[config.mk]
export PLATFORM = ihp-sg13g2
export DESIGN_NAME = exec_sequencer
export DESIGN_NICKNAME = d
export VERILOG_FILES = /design/src/rtl/exec_pkg.sv /design/src/rtl/alu8.sv /design/src/rtl/exec_sequencer.sv
export SDC_FILE = /design/constraint.sdc
export NUM_CORES = 1
export LEC_CHECK = 0
export BUFFER_PORTS_ARGS = -buffer_cell sg13g2_buf_4
export CAP_MARGIN = 20
export CORE_MARGIN = 20
export CORE_UTILIZATION = 55
export CTS_CLUSTER_DIAMETER = 100
export DETAILED_ROUTE_END_ITERATION = 6
export PLACE_DENSITY = 0.78
export SETUP_SLACK_MARGIN = 0.15
export SLEW_MARGIN = 20
export SYNTH_ARGS = -nofsm -noshare
export SYNTH_HDL_FRONTEND = slang
export SYNTH_HIERARCHICAL = 1
export SYNTH_SLANG_ARGS = --single-unit
[constraint.sdc]
create_clock -name clk -period 4.16 [get_ports clk]
set_input_delay 0.624 -clock clk [delete_from_list [all_inputs] [get_ports clk]]
set_output_delay 0.624 -clock clk [all_outputs]
set_load 0.005 [all_outputs]
[src/rtl/exec_pkg.sv]
// Shared definitions for the exec_sequencer slice.
// Contents: the instruction field bit positions, the opcode values, the
// sequencer state encoding, and small opcode classification helpers that
// the top level and the ALU share.
package exec_pkg;

  // Instruction field bit positions
  localparam int OP_HI  = 15;
  localparam int OP_LO  = 12;
  localparam int RC_HI  = 11;
  localparam int RC_LO  = 9;
  localparam int RA_HI  = 8;
  localparam int RA_LO  = 6;
  localparam int RB_HI  = 5;
  localparam int RB_LO  = 3;
  localparam int IMM_HI = 7;
  localparam int IMM_LO = 0;

  // Opcode values
  localparam logic [3:0] OP_NOP  = 4'd0;
  localparam logic [3:0] OP_ADD  = 4'd1;
  localparam logic [3:0] OP_SUB  = 4'd2;
  localparam logic [3:0] OP_AND  = 4'd3;
  localparam logic [3:0] OP_OR   = 4'd4;
  localparam logic [3:0] OP_XOR  = 4'd5;
  localparam logic [3:0] OP_SHL  = 4'd6;
  localparam logic [3:0] OP_SHR  = 4'd7;
  localparam logic [3:0] OP_LDI  = 4'd8;
  localparam logic [3:0] OP_HALT = 4'd9;

  typedef enum logic [2:0] {
    ST_IDLE   = 3'd0,
    ST_DECODE = 3'd1,
    ST_EXEC   = 3'd2,
    ST_WB     = 3'd3,
    ST_HALT   = 3'd4
  } state_t;

  // Ops that write the destination register (ADD..LDI)
  function automatic logic op_writes_rf(input logic [3:0] op);
    return (op >= OP_ADD) && (op <= OP_LDI);
  endfunction

  // Ops that update Z/C (ADD..SHR)
  function automatic logic op_sets_flags(input logic [3:0] op);
    return (op >= OP_ADD) && (op <= OP_SHR);
  endfunction

  // Opcodes above HALT are undefined
  function automatic logic op_is_illegal(input logic [3:0] op);
    return op > OP_HALT;
  endfunction

endpackage

[src/rtl/alu8.sv]
// Combinational ALU for the exec_sequencer.
// Ports:
//   op     : opcode (exec_pkg OP_* values)
//   a, b   : operands (b carries the immediate for LDI)
//   result : W-bit result
//   carry  : carry for ADD, borrow for SUB, shifted-out bit for SHL/SHR
//   zero   : result == 0
module alu8
  import exec_pkg::*;
#(
  parameter int W = 8
) (
  input  logic [3:0]   op,
  input  logic [W-1:0] a,
  input  logic [W-1:0] b,
  output logic [W-1:0] result,
  output logic         carry,
  output logic         zero
);

  logic [W:0] sum;
  logic [W:0] diff;

  always_comb begin
    sum    = {1'b0, a} + {1'b0, b};
    // The top bit of the extended difference is the borrow, i.e. a < b.
    diff   = {1'b0, a} - {1'b0, b};
    result = '0;
    carry  = 1'b0;
    case (op)
      OP_ADD: begin
        result = sum[W-1:0];
        carry  = sum[W];
      end
      OP_SUB: begin
        result = diff[W-1:0];
        carry  = diff[W];
      end
      OP_AND: result = a & b;
      OP_OR:  result = a | b;
      OP_XOR: result = a ^ b;
      OP_SHL: begin
        result = {a[W-2:0], 1'b0};
        carry  = a[W-1];
      end
      OP_SHR: begin
        result = {1'b0, a[W-1:1]};
        carry  = a[0];
      end
      OP_LDI: result = b;
      default: begin
        result = '0;
        carry  = 1'b0;
      end
    endcase
    zero = (result == '0);
  end

endmodule

[src/rtl/exec_sequencer.sv]
// Multi-cycle instruction sequencer: accepts one instruction at a time,
// walks it through DECODE, EXEC and WB against an external register file,
// and keeps zero/carry flags.
// Ports:
//   clk, rst_n               : clock, asynchronous active-low reset
//   instr_valid/instr_ready  : instruction handshake (ready only in IDLE)
//   instr                    : [15:12] op, [11:9] rc, [8:6] ra, [5:3] rb, [7:0] imm8
//   rf_raddr1/2, rf_rdata1/2 : register file read ports (combinational data)
//   rf_waddr/wdata/we        : register file write port, active in WB only
//   flag_z, flag_c           : zero and carry flags
//   done, illegal            : retire pulse, undefined-opcode pulse
//   halted                   : sticky after HALT retires
module exec_sequencer
  import exec_pkg::*;
#(
  parameter int DATA_W  = 8,
  parameter int ADDR_W  = 3,
  parameter int INSTR_W = 16
) (
  input  logic               clk,
  input  logic               rst_n,
  input  logic               instr_valid,
  output logic               instr_ready,
  input  logic [INSTR_W-1:0] instr,
  output logic [ADDR_W-1:0]  rf_raddr1,
  output logic [ADDR_W-1:0]  rf_raddr2,
  input  logic [DATA_W-1:0]  rf_rdata1,
  input  logic [DATA_W-1:0]  rf_rdata2,
  output logic [ADDR_W-1:0]  rf_waddr,
  output logic [DATA_W-1:0]  rf_wdata,
  output logic               rf_we,
  output logic               flag_z,
  output logic               flag_c,
  output logic               done,
  output logic               illegal,
  output logic               halted
);

  state_t             state_q, state_d;
  logic [INSTR_W-1:0] instr_q, instr_d;
  logic [DATA_W-1:0]  result_q, result_d;
  logic               flag_z_q, flag_z_d;
  logic               flag_c_q, flag_c_d;

  logic [3:0]         op;
  logic [DATA_W-1:0]  imm;
  logic [DATA_W-1:0]  alu_b;
  logic [DATA_W-1:0]  alu_result;
  logic               alu_carry;
  logic               alu_zero;

  assign op  = instr_q[OP_HI:OP_LO];
  assign imm = DATA_W'(instr_q[IMM_HI:IMM_LO]);

  // Read addresses come straight from the held instruction so they are
  // stable through DECODE and EXEC, and zero while in reset.
  assign rf_raddr1 = ADDR_W'(instr_q[RA_HI:RA_LO]);
  assign rf_raddr2 = ADDR_W'(instr_q[RB_HI:RB_LO]);
  assign rf_waddr  = ADDR_W'(instr_q[RC_HI:RC_LO]);
  assign rf_wdata  = result_q;
  assign flag_z    = flag_z_q;
  assign flag_c    = flag_c_q;
  assign halted    = (state_q == ST_HALT);

  // LDI reuses the ALU pass-through path with the immediate on operand b.
  assign alu_b = (op == OP_LDI) ? imm : rf_rdata2;

  alu8 #(.W(DATA_W)) u_alu (
    .op     (op),
    .a      (rf_rdata1),
    .b      (alu_b),
    .result (alu_result),
    .carry  (alu_carry),
    .zero   (alu_zero)
  );

  always_comb begin
    state_d     = state_q;
    instr_d     = instr_q;
    result_d    = result_q;
    flag_z_d    = flag_z_q;
    flag_c_d    = flag_c_q;
    instr_ready = 1'b0;
    done        = 1'b0;
    illegal     = 1'b0;
    rf_we       = 1'b0;
    case (state_q)
      ST_IDLE: begin
        instr_ready = 1'b1;
        if (instr_valid) begin
          instr_d = instr;
          state_d = ST_DECODE;
        end
      end
      ST_DECODE: state_d = ST_EXEC;
      ST_EXEC: begin
        // Operands are captured here, before WB, so rc aliasing ra/rb
        // always sees the pre-write values.
        result_d = alu_result;
        if (op_sets_flags(op)) begin
          flag_z_d = alu_zero;
          flag_c_d = alu_carry;
        end
        state_d = ST_WB;
      end
      ST_WB: begin
        done    = 1'b1;
        illegal = op_is_illegal(op);
        rf_we   = op_writes_rf(op);
        state_d = (op == OP_HALT) ? ST_HALT : ST_IDLE;
      end
      ST_HALT: state_d = ST_HALT;
      default: state_d = ST_IDLE;
    endcase
  end

  always_ff @(posedge clk or negedge rst_n) begin
    if (!rst_n) begin
      state_q  <= ST_IDLE;
      instr_q  <= '0;
      result_q <= '0;
      flag_z_q <= 1'b0;
      flag_c_q <= 1'b0;
    end else begin
      state_q  <= state_d;
      instr_q  <= instr_d;
      result_q <= result_d;
      flag_z_q <= flag_z_d;
      flag_c_q <= flag_c_d;
    end
  end

endmodule

==> results of run 1 <==
[cell families after synthesis]
group	Yosys count
multiplexers	38
XOR/XNOR	10
AO/OA/AOI/OAI	77
flip-flops	29
buffers and inverters	45
AND/OR/NAND/NOR	153
[layout by cell type, fill, tap and decap left out, drive strengths merged, types with 5 or more instances in the layout]
master  count
a221oi      7
mux2       38
a21o        5
nand2      36
nand2b     10
a22oi      11
nor2       29
a21oi      21
nand4       5
xnor2       6
nand3      15
and2        8
nor3       11
or2         6
buf        90
inv        25
nor4        6
nor2b      15
or3         6
o21ai      33
dfrbpq     29
[flip-flops by register name, indices dropped and copies added (netlist names)]
name / flops
rf_wdata: 8
instr_q: 16
flag_c: 1
state_q: 3
flag_z: 1
[layer usage]
| metal | vias to the layer above | global-route usage [%] | part of all wire (%) |
|---|---|---|---|
| Metal5 | - | 0 | 0 |
| Metal4 | 0 | 0.669 | 6.5 |
| Metal3 | 102 | 13.1 | 44 |
| Metal2 | 1245 | 22.8 | 49 |
| Metal1 | 1394 | - | - |
[cell type report]
type,count,area (sq um)
Clock buffer,9,131
Clock inverter,3,16.3
Multi-Input combinational cell,278,3000
Timing Repair Buffer,81,1010
Fill cell,424,2400
Inverter,22,122
Sequential cell,29,1420
[through the flow]
stage | std cells | setup slack [ns] | cell area [sq um] | hold WS, ns | util, %
floorplan | 352 | 1.98 | 4790 | 0.290 | -
global placement | 410 | 1.59 | 5550 | 0.312 | 68.5
detailed placement | 410 | 1.41 | 5550 | 0.310 | 68.5
CTS | 422 | 1.39 | 5700 | 0.325 | 70.3
global route | 422 | 1.20 | 5700 | 0.331 | 70.3
finish | 422 | 1.40 | 5700 | 0.322 | 70.3
[worst max-delay path, cell delays in order (launching register included)]
cell	delay, ns
dfrbpq_1	0.24
nor3_1	0.23
nand2_1	0.24
buf_1	0.18
mux2_1	0.24
nand3_1	0.13
a221oi_1	0.26
o21ai_1	0.24
or2_2	0.19
and2_1	0.08
mux2_1	0.13
nand4_1	0.18
nor4_2	0.17
mux2_1	0.11
[report_power, final]
group / switching (mW) / total (mW) / internal [mW]
logic: 0.427 / 0.856 / 0.428
registers: 0.0698 / 0.626 / 0.556
clock network: 0.0702 / 0.151 / 0.0810
total: 0.567 / 1.63 / 1.07
[worst min-delay path by stage]
stage                     start  cells past startpoint     endpoint  slack [ns]
floorplan            state_q[2]                      1   state_q[1]        0.29
global placement    instr_q[11]                      1  instr_q[11]        0.31
detailed placement   state_q[2]                      1   state_q[1]        0.31
CTS                 rf_wdata[5]                      1  rf_wdata[5]        0.32
global route        rf_wdata[0]                      1  rf_wdata[0]        0.33
finish               instr_q[9]                      1   instr_q[9]        0.32
==> metrics, run 1 <==
run status finished, final reports clean; distinct cell type count of the synthesized netlist 38; die area 0.0178 sq mm; Max clock buf depth 2; Ant. Diodes 0; CP Data Required Time 4.27 ns; Top-Level Pins 59; Total Nets Final 456; Yosys reg bits 29; ANT nets after route 0; fin crit period 2.76 ns; post_cts resized 0; Yosys top cell area share 29.7%; largest cells by area after synthesis dfrbpq_1 (30%), mux2_1 (12%), o21ai_1 (6.3%); Residual DRC 0; CTS tree built; DR WL Metal3 4890 um; Worst Setup SP instr_q[13]; pwr/cell area 287 mW/mm^2; core area 0.00810 sq mm; part of the cycle the worst path needs 66.4%; Avg Inst Size Synth 13.6 sq um; Die W 133 um; WS Path Type flop to flop; Mapped Nets 387; count leader, synth nand2_1; row count 23; Clk Tree Root Cell buf_4; largest net degree at the start of global routing 9; clk_skew 0.00814 ns; Fin Setup TNS 0 ns; die height 133 um; GRT Overall Usage 8.80%; dpl hpwl 8970 um; effective utilization at floorplan 59.1%; Fin. Hold Viols 0; post-CTS setup buffer count 0; Setup crit end flag_z; Hold-fix buffers, CTS 0; Pwr Total 1.63 mW; Tightest Pin Transition 0.313 ns; DRT Wirelength 11000 um; synth warn 4; maximum vdd drop 2.54 mV; multiplexer area fraction after synthesis 14.6%; via count 2741; Gate Count Post-Synth 352; crit-path max FO 8; XOR/XNOR Fraction of Synth Area 3.03%; Synth area leader dfrbpq_1; maxcap violations 0; number of global-route vias before repair 2755; Synth-to-Final Area Change 19.0%; via-per-instance ratio 6.50; Metal4 Routed Length 719 um; Sink Count 29; Slew Limit Fails 0; main combinational cell family by area after synthesis simple AND/OR/NAND/NOR gates; Synth Flop Type dfrbpq_1; CTS Buf Count 9; global placement routability congestion 0.536; DRT iter0 DRCs 167; Worst-path clk slew 0.04 ns; complex-gate fraction of the synthesized area 16.3%; cell count of the worst reg-to-reg path 13; number of setup violations in the final report 0; Critical Path Sink Type flop; TAP cells 0; simple-gate portion of the synthesized area 28.6%; share of layout cells above drive strength 1 19.7%; Clock H-tree levels 3; crit path DAT 2.87 ns; initial antenna violation count 0; first-pass GRT wire length 17300 um; Port Buffers 58; unrepaired setup endpoints after global routing false; crit start category flop; First-pass DRT Iterations 4; list of most frequent post-synthesis cells nand2_1 (34), o21ai_1 (33), mux2_1 (32); Peak Freq 362 MHz; worst skew pair latency 0.22 ns; min-delay worst type flop to flop; synthesized cell area 0.00479 sq mm; LEAKAGE 183 nW; grt ovf 0; Reg-to-Reg Start instr_q[13]; r2r setup slk 1.40 ns; Routed wire per std cell 26.2 um; wl on Metal2 5430 um; worst reg2reg endpoint flag_z; relative slew slack 87.5%; max-fanout violation count 0; register area share after synthesis 29.7%
No activity file was read; power rests on OpenSTA's default activity.
==> run 2: changes to the inputs <==
ABC_AREA = 1   (was default)
PLACE_DENSITY = 0.8   (was 0.78)
clock period = 2.8 ns   (was 4.16 ns; I/O delays follow)
==> run 2 against run 1 <==
Compared with the run above:
- critical path type unchanged
- die area shrank 8.9%
- critical path depth increased by 10
- highest routed layer is now Metal5
- wire length decreased by 23%
==> metrics, run 2 <==
run status finished, final reports clean (unchanged); Yosys reg bits 29 (unchanged); effective utilization at floorplan 57.9% (was 59.1%); Routed wire per std cell 20.6 um (was 26.2 um); DR WL Metal3 3980 um (was 4890 um); list of most frequent post-synthesis cells nand2_1 (65), inv_1 (52), nand3_1 (30) (was nand2_1 (34), o21ai_1 (33), mux2_1 (32)); Sink Count 29 (unchanged); TAP cells 0 (unchanged); number of setup violations in the final report 0 (unchanged); CP Data Required Time 2.90 ns (was 4.27 ns); synthesized cell area 0.00418 sq mm (was 0.00479 sq mm); Critical Path Sink Type flop (unchanged); relative slew slack 85.7% (was 87.5%); die area 0.0162 sq mm (was 0.0178 sq mm); most frequent cells in the layout buf_4 (67), nand2_1 (65), inv_1 (55) (was buf_4 (67), nand2_1 (34), o21ai_1 (33)); Internal 1.38 mW (was 1.07 mW); placed inst area 0.00495 sq mm (was 0.00555 sq mm); count leader, synth nand2_1 (unchanged); Mapped Nets 381 (was 387); Synth area leader dfrbpq_1 (unchanged); dpl hpwl 7160 um (was 8970 um); maximum vdd drop 3.73 mV (was 2.54 mV); clock network power share 10.4% (was 9.3%); Reg-to-Reg Start instr_q[14] (was instr_q[13]); Worst Setup SP instr_q[14] (was instr_q[13]); ANT nets after route 0 (unchanged); switching share of power 33.9% (was 34.7%); via count 2315 (was 2741); CTS Buf Count 9 (unchanged); Metal4 Routed Length 264 um (was 719 um); WS Path Type flop to flop (unchanged); crit path DAT 2.46 ns (was 2.87 ns); most common cell after layout, fill and taps aside buf_4 (unchanged); Port Buffers 58 (unchanged); NetSw 0.711 mW (was 0.567 mW); Residual DRC 0 (unchanged); grt ovf 0 (unchanged); Yosys top cell area share 34.0% (was 29.7%); die height 127 um (was 133 um); First-pass DRT Iterations 4 (unchanged); Total Nets Final 447 (was 456); Gate Count Post-Synth 346 (was 352); global placement routability congestion 0.547 (was 0.536); Clk Tree Root Cell buf_4 (unchanged); register area share after synthesis 34.0% (was 29.7%); DRT Wirelength 8490 um (was 11000 um); Worst-path clk slew 0.04 ns (about the same); DRT iter0 DRCs 118 (was 167); max-fanout violation count 0 (unchanged); largest net degree at the start of global routing 9 (unchanged); part of the cycle the worst path needs 84.5% (was 66.4%); number of global-route vias before repair 2269 (was 2755); Tightest Pin Transition 0.360 ns (was 0.313 ns); LEAKAGE 162 nW (was 183 nW); first-pass GRT wire length 13500 um (was 17300 um); distinct cell type count of the synthesized netlist 25 (was 38); initial antenna violation count 0 (unchanged); share of layout cells above drive strength 1 25.4% (was 19.7%); Hold Startpoint instr_q[11] (was instr_q[9]); GRT Overall Usage 7.42% (was 8.80%); crit-path max FO 8 (unchanged); row count 22 (was 23); min-delay worst type flop to flop (unchanged); worst skew pair latency 0.22 ns (about the same); Clock H-tree levels 3 (unchanged); Peak Freq 423 MHz (was 362 MHz); Slew Limit Fails 0 (unchanged); Max clock buf depth 2 (unchanged); Pwr Total 2.09 mW (was 1.63 mW); Top-Level Pins 59 (unchanged); fill count 389 (was 424); pwr/cell area 409 mW/mm^2 (was 287 mW/mm^2); core area 0.00722 sq mm (was 0.00810 sq mm); post_cts resized 0 (unchanged); max reg flops 16 (unchanged); Avg Inst Size Synth 12.1 sq um (was 13.6 sq um); synth warn 4 (unchanged); Fin. Hold Viols 0 (unchanged); CTS tree built (unchanged); part of the power in combinational logic 47.4% (was 52.4%); Synth Flop Type dfrbpq_1 (unchanged); Ant. Diodes 0 (unchanged); crit start category flop (unchanged); Synth-to-Final Area Change 22.2% (was 19.0%); via-per-instance ratio 5.61 (was 6.50); maxcap violations 0 (unchanged); final std cell area, no fill 0.00511 sq mm (was 0.00570 sq mm); Fin Setup TNS 0 ns (unchanged); register share of total power 42.2% (was 38.3%); unrepaired setup endpoints after global routing false (unchanged); Top reg by flops instr_q (unchanged); Die W 127 um (was 133 um); clk_skew 0.00544 ns (was 0.00814 ns); wl on Metal2 4240 um (was 5430 um); largest cells by area after synthesis dfrbpq_1 (34%), nand2_1 (11%), inv_1 (6.8%) (was dfrbpq_1 (30%), mux2_1 (12%), o21ai_1 (6.3%)); fin crit period 2.37 ns (was 2.76 ns)
run 2: routing by layer:
metal / vias to the layer above / part of all wire, % / GRT usage (%)
Metal2: 992 / 50 / 18.1
Metal4: 2 / 3.1 / 0
Metal1: 1261 / - / -
Metal3: 60 / 47 / 12.3
Metal5: - / 0.14 / 0
run 2: through the flow:
step	hold WS [ns]	setup WS [ns]	instances	utilization (%)
global route	0.304	0.215	413	70.8
finish	0.289	0.435	413	70.8
global placement	0.280	0.562	399	68.6
CTS	0.294	0.378	411	70.6
detailed placement	0.284	0.406	399	68.6
floorplan	0.265	0.746	346	-
run 2: logic make-up (layout without fill, tap and decap cells):
family | count (synthesis) | count (layout) | share of synthesized area [%]
buf+inv | 68 | 135 | 10.4
xor+xnor | 6 | 6 | 2.08
mux | 8 | 8 | 3.47
simple gates | 180 | 180 | 37.3
compound gates | 55 | 55 | 12.7
flops | 29 | 29 | 34.0
run 2: worst max-delay path, cell delays in order (launching register included):
cell	delay, ns
dfrbpq_1	0.24
nor2_2	0.13
nand3_1	0.15
buf_1	0.16
o21ai_1	0.21
nand2_1	0.18
nand2_1	0.09
nand3_1	0.14
nand2_2	0.07
nand2_2	0.06
nand2_2	0.04
nand2_2	0.06
nand2_2	0.06
nand2_2	0.06
nand2_2	0.04
nand2_2	0.08
nand2_2	0.04
nor2_2	0.03
nor2b_2	0.05
nand2_2	0.06
nor2_2	0.05
nor2b_2	0.11
nand3_1	0.08
nand2_1	0.05
run 2: timing repair:
item / CTS / global route
setup endpoints to repair: 0 / 1
hold buffers: 0 / 0
endpoints found under the hold margin: 0 / 0
setup buffers: 0 / 2
run 2: final timing paths:
path / endpoint / slack [ns] / cells past startpoint
worst max-delay path: flag_z / 0.43 / 23
worst min-delay path: instr_q[11] / 0.29 / 2
worst max register to register: flag_z / 0.43 / 23
worst min register to register: instr_q[11] / 0.29 / 2
max in group asynchronous: instr_q[6] / 2.10 / 2
min in group asynchronous: flag_c / 0.42 / 1
run 2: power groups by stage:
stage          combinational, mW  clock (mW)  sequential (mW)
2_1_floorplan              0.707           0            0.863
3_3_place_gp               0.968           0            0.883
3_5_place_dp               0.988           0            0.890
4_1_cts                    0.992       0.223            0.884
5_1_grt                     1.10       0.239            0.893
6_report                   0.993       0.218            0.883
run 2: cell type report:
type                       count  area, sq um  area share (%)
clock inverter                 3         16.3           0.319
inverter                      54          298            5.82
clock buffer                   9          131            2.55
sequential                    29         1420            27.8
multi-input combinational    249         2330            45.5
timing repair buffer          69          922            18.0
==> run 3: changes to the inputs <==
CORE_UTILIZATION = 51   (was 55)
PLACE_DENSITY = 0.78   (was 0.8)
clock period = 1.91 ns   (was 2.8 ns; I/O delays follow)
==> run 3 against run 2 <==
Compared with the run above:
- the run now ends with setup timing unresolved
- setup slack worse by 0.58 ns
- die area up 5.3%
- fmax up 15%
- combinational power grew 84%
- register-to-register slack worse by 0.58 ns
- critical path type unchanged
- largest cell class unchanged
==> metrics, run 3 (synthesis gave the netlist of run 2 again) <==
run status finished with violations (was finished, final reports clean); failing checks setup timing; GRT Overall Usage 8.45% (was 7.42%); final worst slack -0.145 ns (was 0.435 ns); DRT iter0 DRCs 215 (was 118); share of layout cells above drive strength 1 27.9% (was 25.4%); Post-Route Utilization 72.8% (was 70.8%); worst slack, placed -0.117 ns (was 0.406 ns); r2r setup slk -0.14 ns (was 0.43 ns); Tightest Pin Transition 0.393 ns (was 0.360 ns); Hold-fix buffers, CTS 0 (unchanged); Slew Limit Fails 0 (unchanged); max-fanout violation count 0 (unchanged); number of global-route vias before repair 2575 (was 2269); WS Path Type flop to flop (unchanged); relative slew slack 84.3% (was 85.7%); pwr/cell area 605 mW/mm^2 (was 409 mW/mm^2); Top-Level Pins 59 (unchanged); die area 0.0170 sq mm (was 0.0162 sq mm); first-pass GRT wire length 16300 um (was 13500 um); Port Buffers 58 (unchanged); Die W 131 um (was 127 um); Ant. Diodes 0 (unchanged); Critical Path Sink Type flop (unchanged); maxcap violations 0 (unchanged); min-delay worst type input pin to flop (was flop to flop); dpl hpwl 7940 um (was 7160 um); Sink Count 29 (unchanged); most frequent cells in the layout buf_1 (70), buf_4 (67), nand2_1 (55) (was buf_4 (67), nand2_1 (65), inv_1 (55)); crit path DAT 2.16 ns (was 2.46 ns); Fin Setup TNS -0.412 ns (was 0 ns); First-pass DRT Iterations 4 (unchanged); clk_skew 0.00514 ns (was 0.00544 ns); CP Data Required Time 2.02 ns (was 2.90 ns); CTS Buf Count 9 (unchanged); Fin. Hold Viols 0 (unchanged); worst reg2reg endpoint flag_z (unchanged); initial antenna violation count 0 (unchanged); Clk Tree Root Cell buf_4 (unchanged); via count 2656 (was 2315); number of setup violations in the final report 5 (was 0); crit-path max FO 4 (was 8); max reg flops 16 (unchanged); Hold Startpoint instr[11] (was instr_q[11]); crit start category flop (unchanged); global placement routability congestion 0.538 (was 0.547); Reg-to-Reg Start instr_q[14] (unchanged); Routed wire per std cell 21.4 um (was 20.6 um); part of the cycle the worst path needs 108% (was 84.5%); Clock H-tree levels 3 (unchanged); grt ovf 0 (unchanged); Hold Path Sink instr_q[11] (unchanged); LEAKAGE 173 nW (was 162 nW); cell count of the worst reg-to-reg path 19 (was 23); largest net degree at the start of global routing 9 (unchanged); Residual DRC 0 (unchanged); via-per-instance ratio 5.53 (was 5.61); Total Nets Final 510 (was 447); CTS tree built (unchanged); ANT nets after route 0 (unchanged); Top reg by flops instr_q (unchanged); core area 0.00785 sq mm (was 0.00722 sq mm); Synth-to-Final Area Change 36.6% (was 22.2%); Peak Freq 487 MHz (was 423 MHz); TAP cells 0 (unchanged); fin crit period 2.05 ns (was 2.37 ns); Worst-path clk slew 0.04 ns (about the same); WHS Path Cells 3 (was 2); row count 23 (was 22); effective utilization at floorplan 53.3% (was 57.9%); maximum vdd drop 6.83 mV (was 3.73 mV); worst skew pair latency 0.22 ns (about the same); most common cell after layout, fill and taps aside buf_1 (was buf_4); Max clock buf depth 2 (unchanged); unrepaired setup endpoints after global routing true (was false); die height 131 um (was 127 um); DRT Wirelength 10300 um (was 8490 um)
-- run 3: metrics by stage --
step	hold slack (ns)	area (sq um)	total power [mW]	cells
2_1_floorplan	0.265	4200	2.32	346
3_3_place_gp	0.280	5260	2.86	440
5_1_grt	0.211	5720	3.70	480
4_1_cts	0.223	5640	3.40	475
3_5_place_dp	0.284	5260	2.92	440
6_report	0.230	5720	3.46	480
-- run 3: critical path: stages (launching register included) --
cell      delay [ns]
dfrbpq_2        0.19
nor2_2          0.06
nand3_1         0.14
buf_2           0.13
nand2_1         0.04
o21ai_1         0.09
buf_2           0.11
buf_1           0.07
nand2b_1        0.11
a22oi_1         0.13
nand3_1         0.15
nor2_1          0.09
nand2_1         0.07
nor2_1          0.06
nor2b_1         0.10
nand3_1         0.09
nor2_2          0.06
nor2b_2         0.11
nand3_1         0.08
nand2_1         0.04
-- run 3: cell type report --
cell class,instances,area (sq um)
multi-input cells,249,2380
fillers,395,2130
flip-flops and latches,29,1420
repair buffers,132,1420
inverters,54,308
clock buffers,13,160
clock inverters,3,16.3
-- run 3: what timing repair did --
| item | CTS | global route |
|---|---|---|
| gates resized for setup | 16 | 8 |
| pin swaps | 15 | 9 |
| setup buffers | 19 | 5 |
| endpoints found under the setup margin | 5 | 7 |
-- run 3: report_power, final --
part	internal (mW)	switching, mW
Combinational	0.887	0.939
Sequential	1.16	0.104
Clock	0.200	0.164
-- run 3: routing by layer --
layer   GRT usage (%)  share of wire [%]  wire length [um]
Metal3           12.8                 43              4450
Metal2           22.2                 50              5180
Metal4              0                6.1               630
Metal5              0               0.22                23
-- run 3: worst max-delay path by stage --
stage                     endpoint  cells after the start        start  slack, ns
after detailed placement    flag_z                     20  instr_q[13]      -0.12
after floorplan             flag_z                     23  instr_q[14]      -0.10
after global placement      flag_z                     20  instr_q[13]      -0.09
final                       flag_z                     19  instr_q[14]      -0.14
after CTS                   flag_z                     19  instr_q[13]      -0.05
after global routing        flag_z                     20  instr_q[14]      -0.28
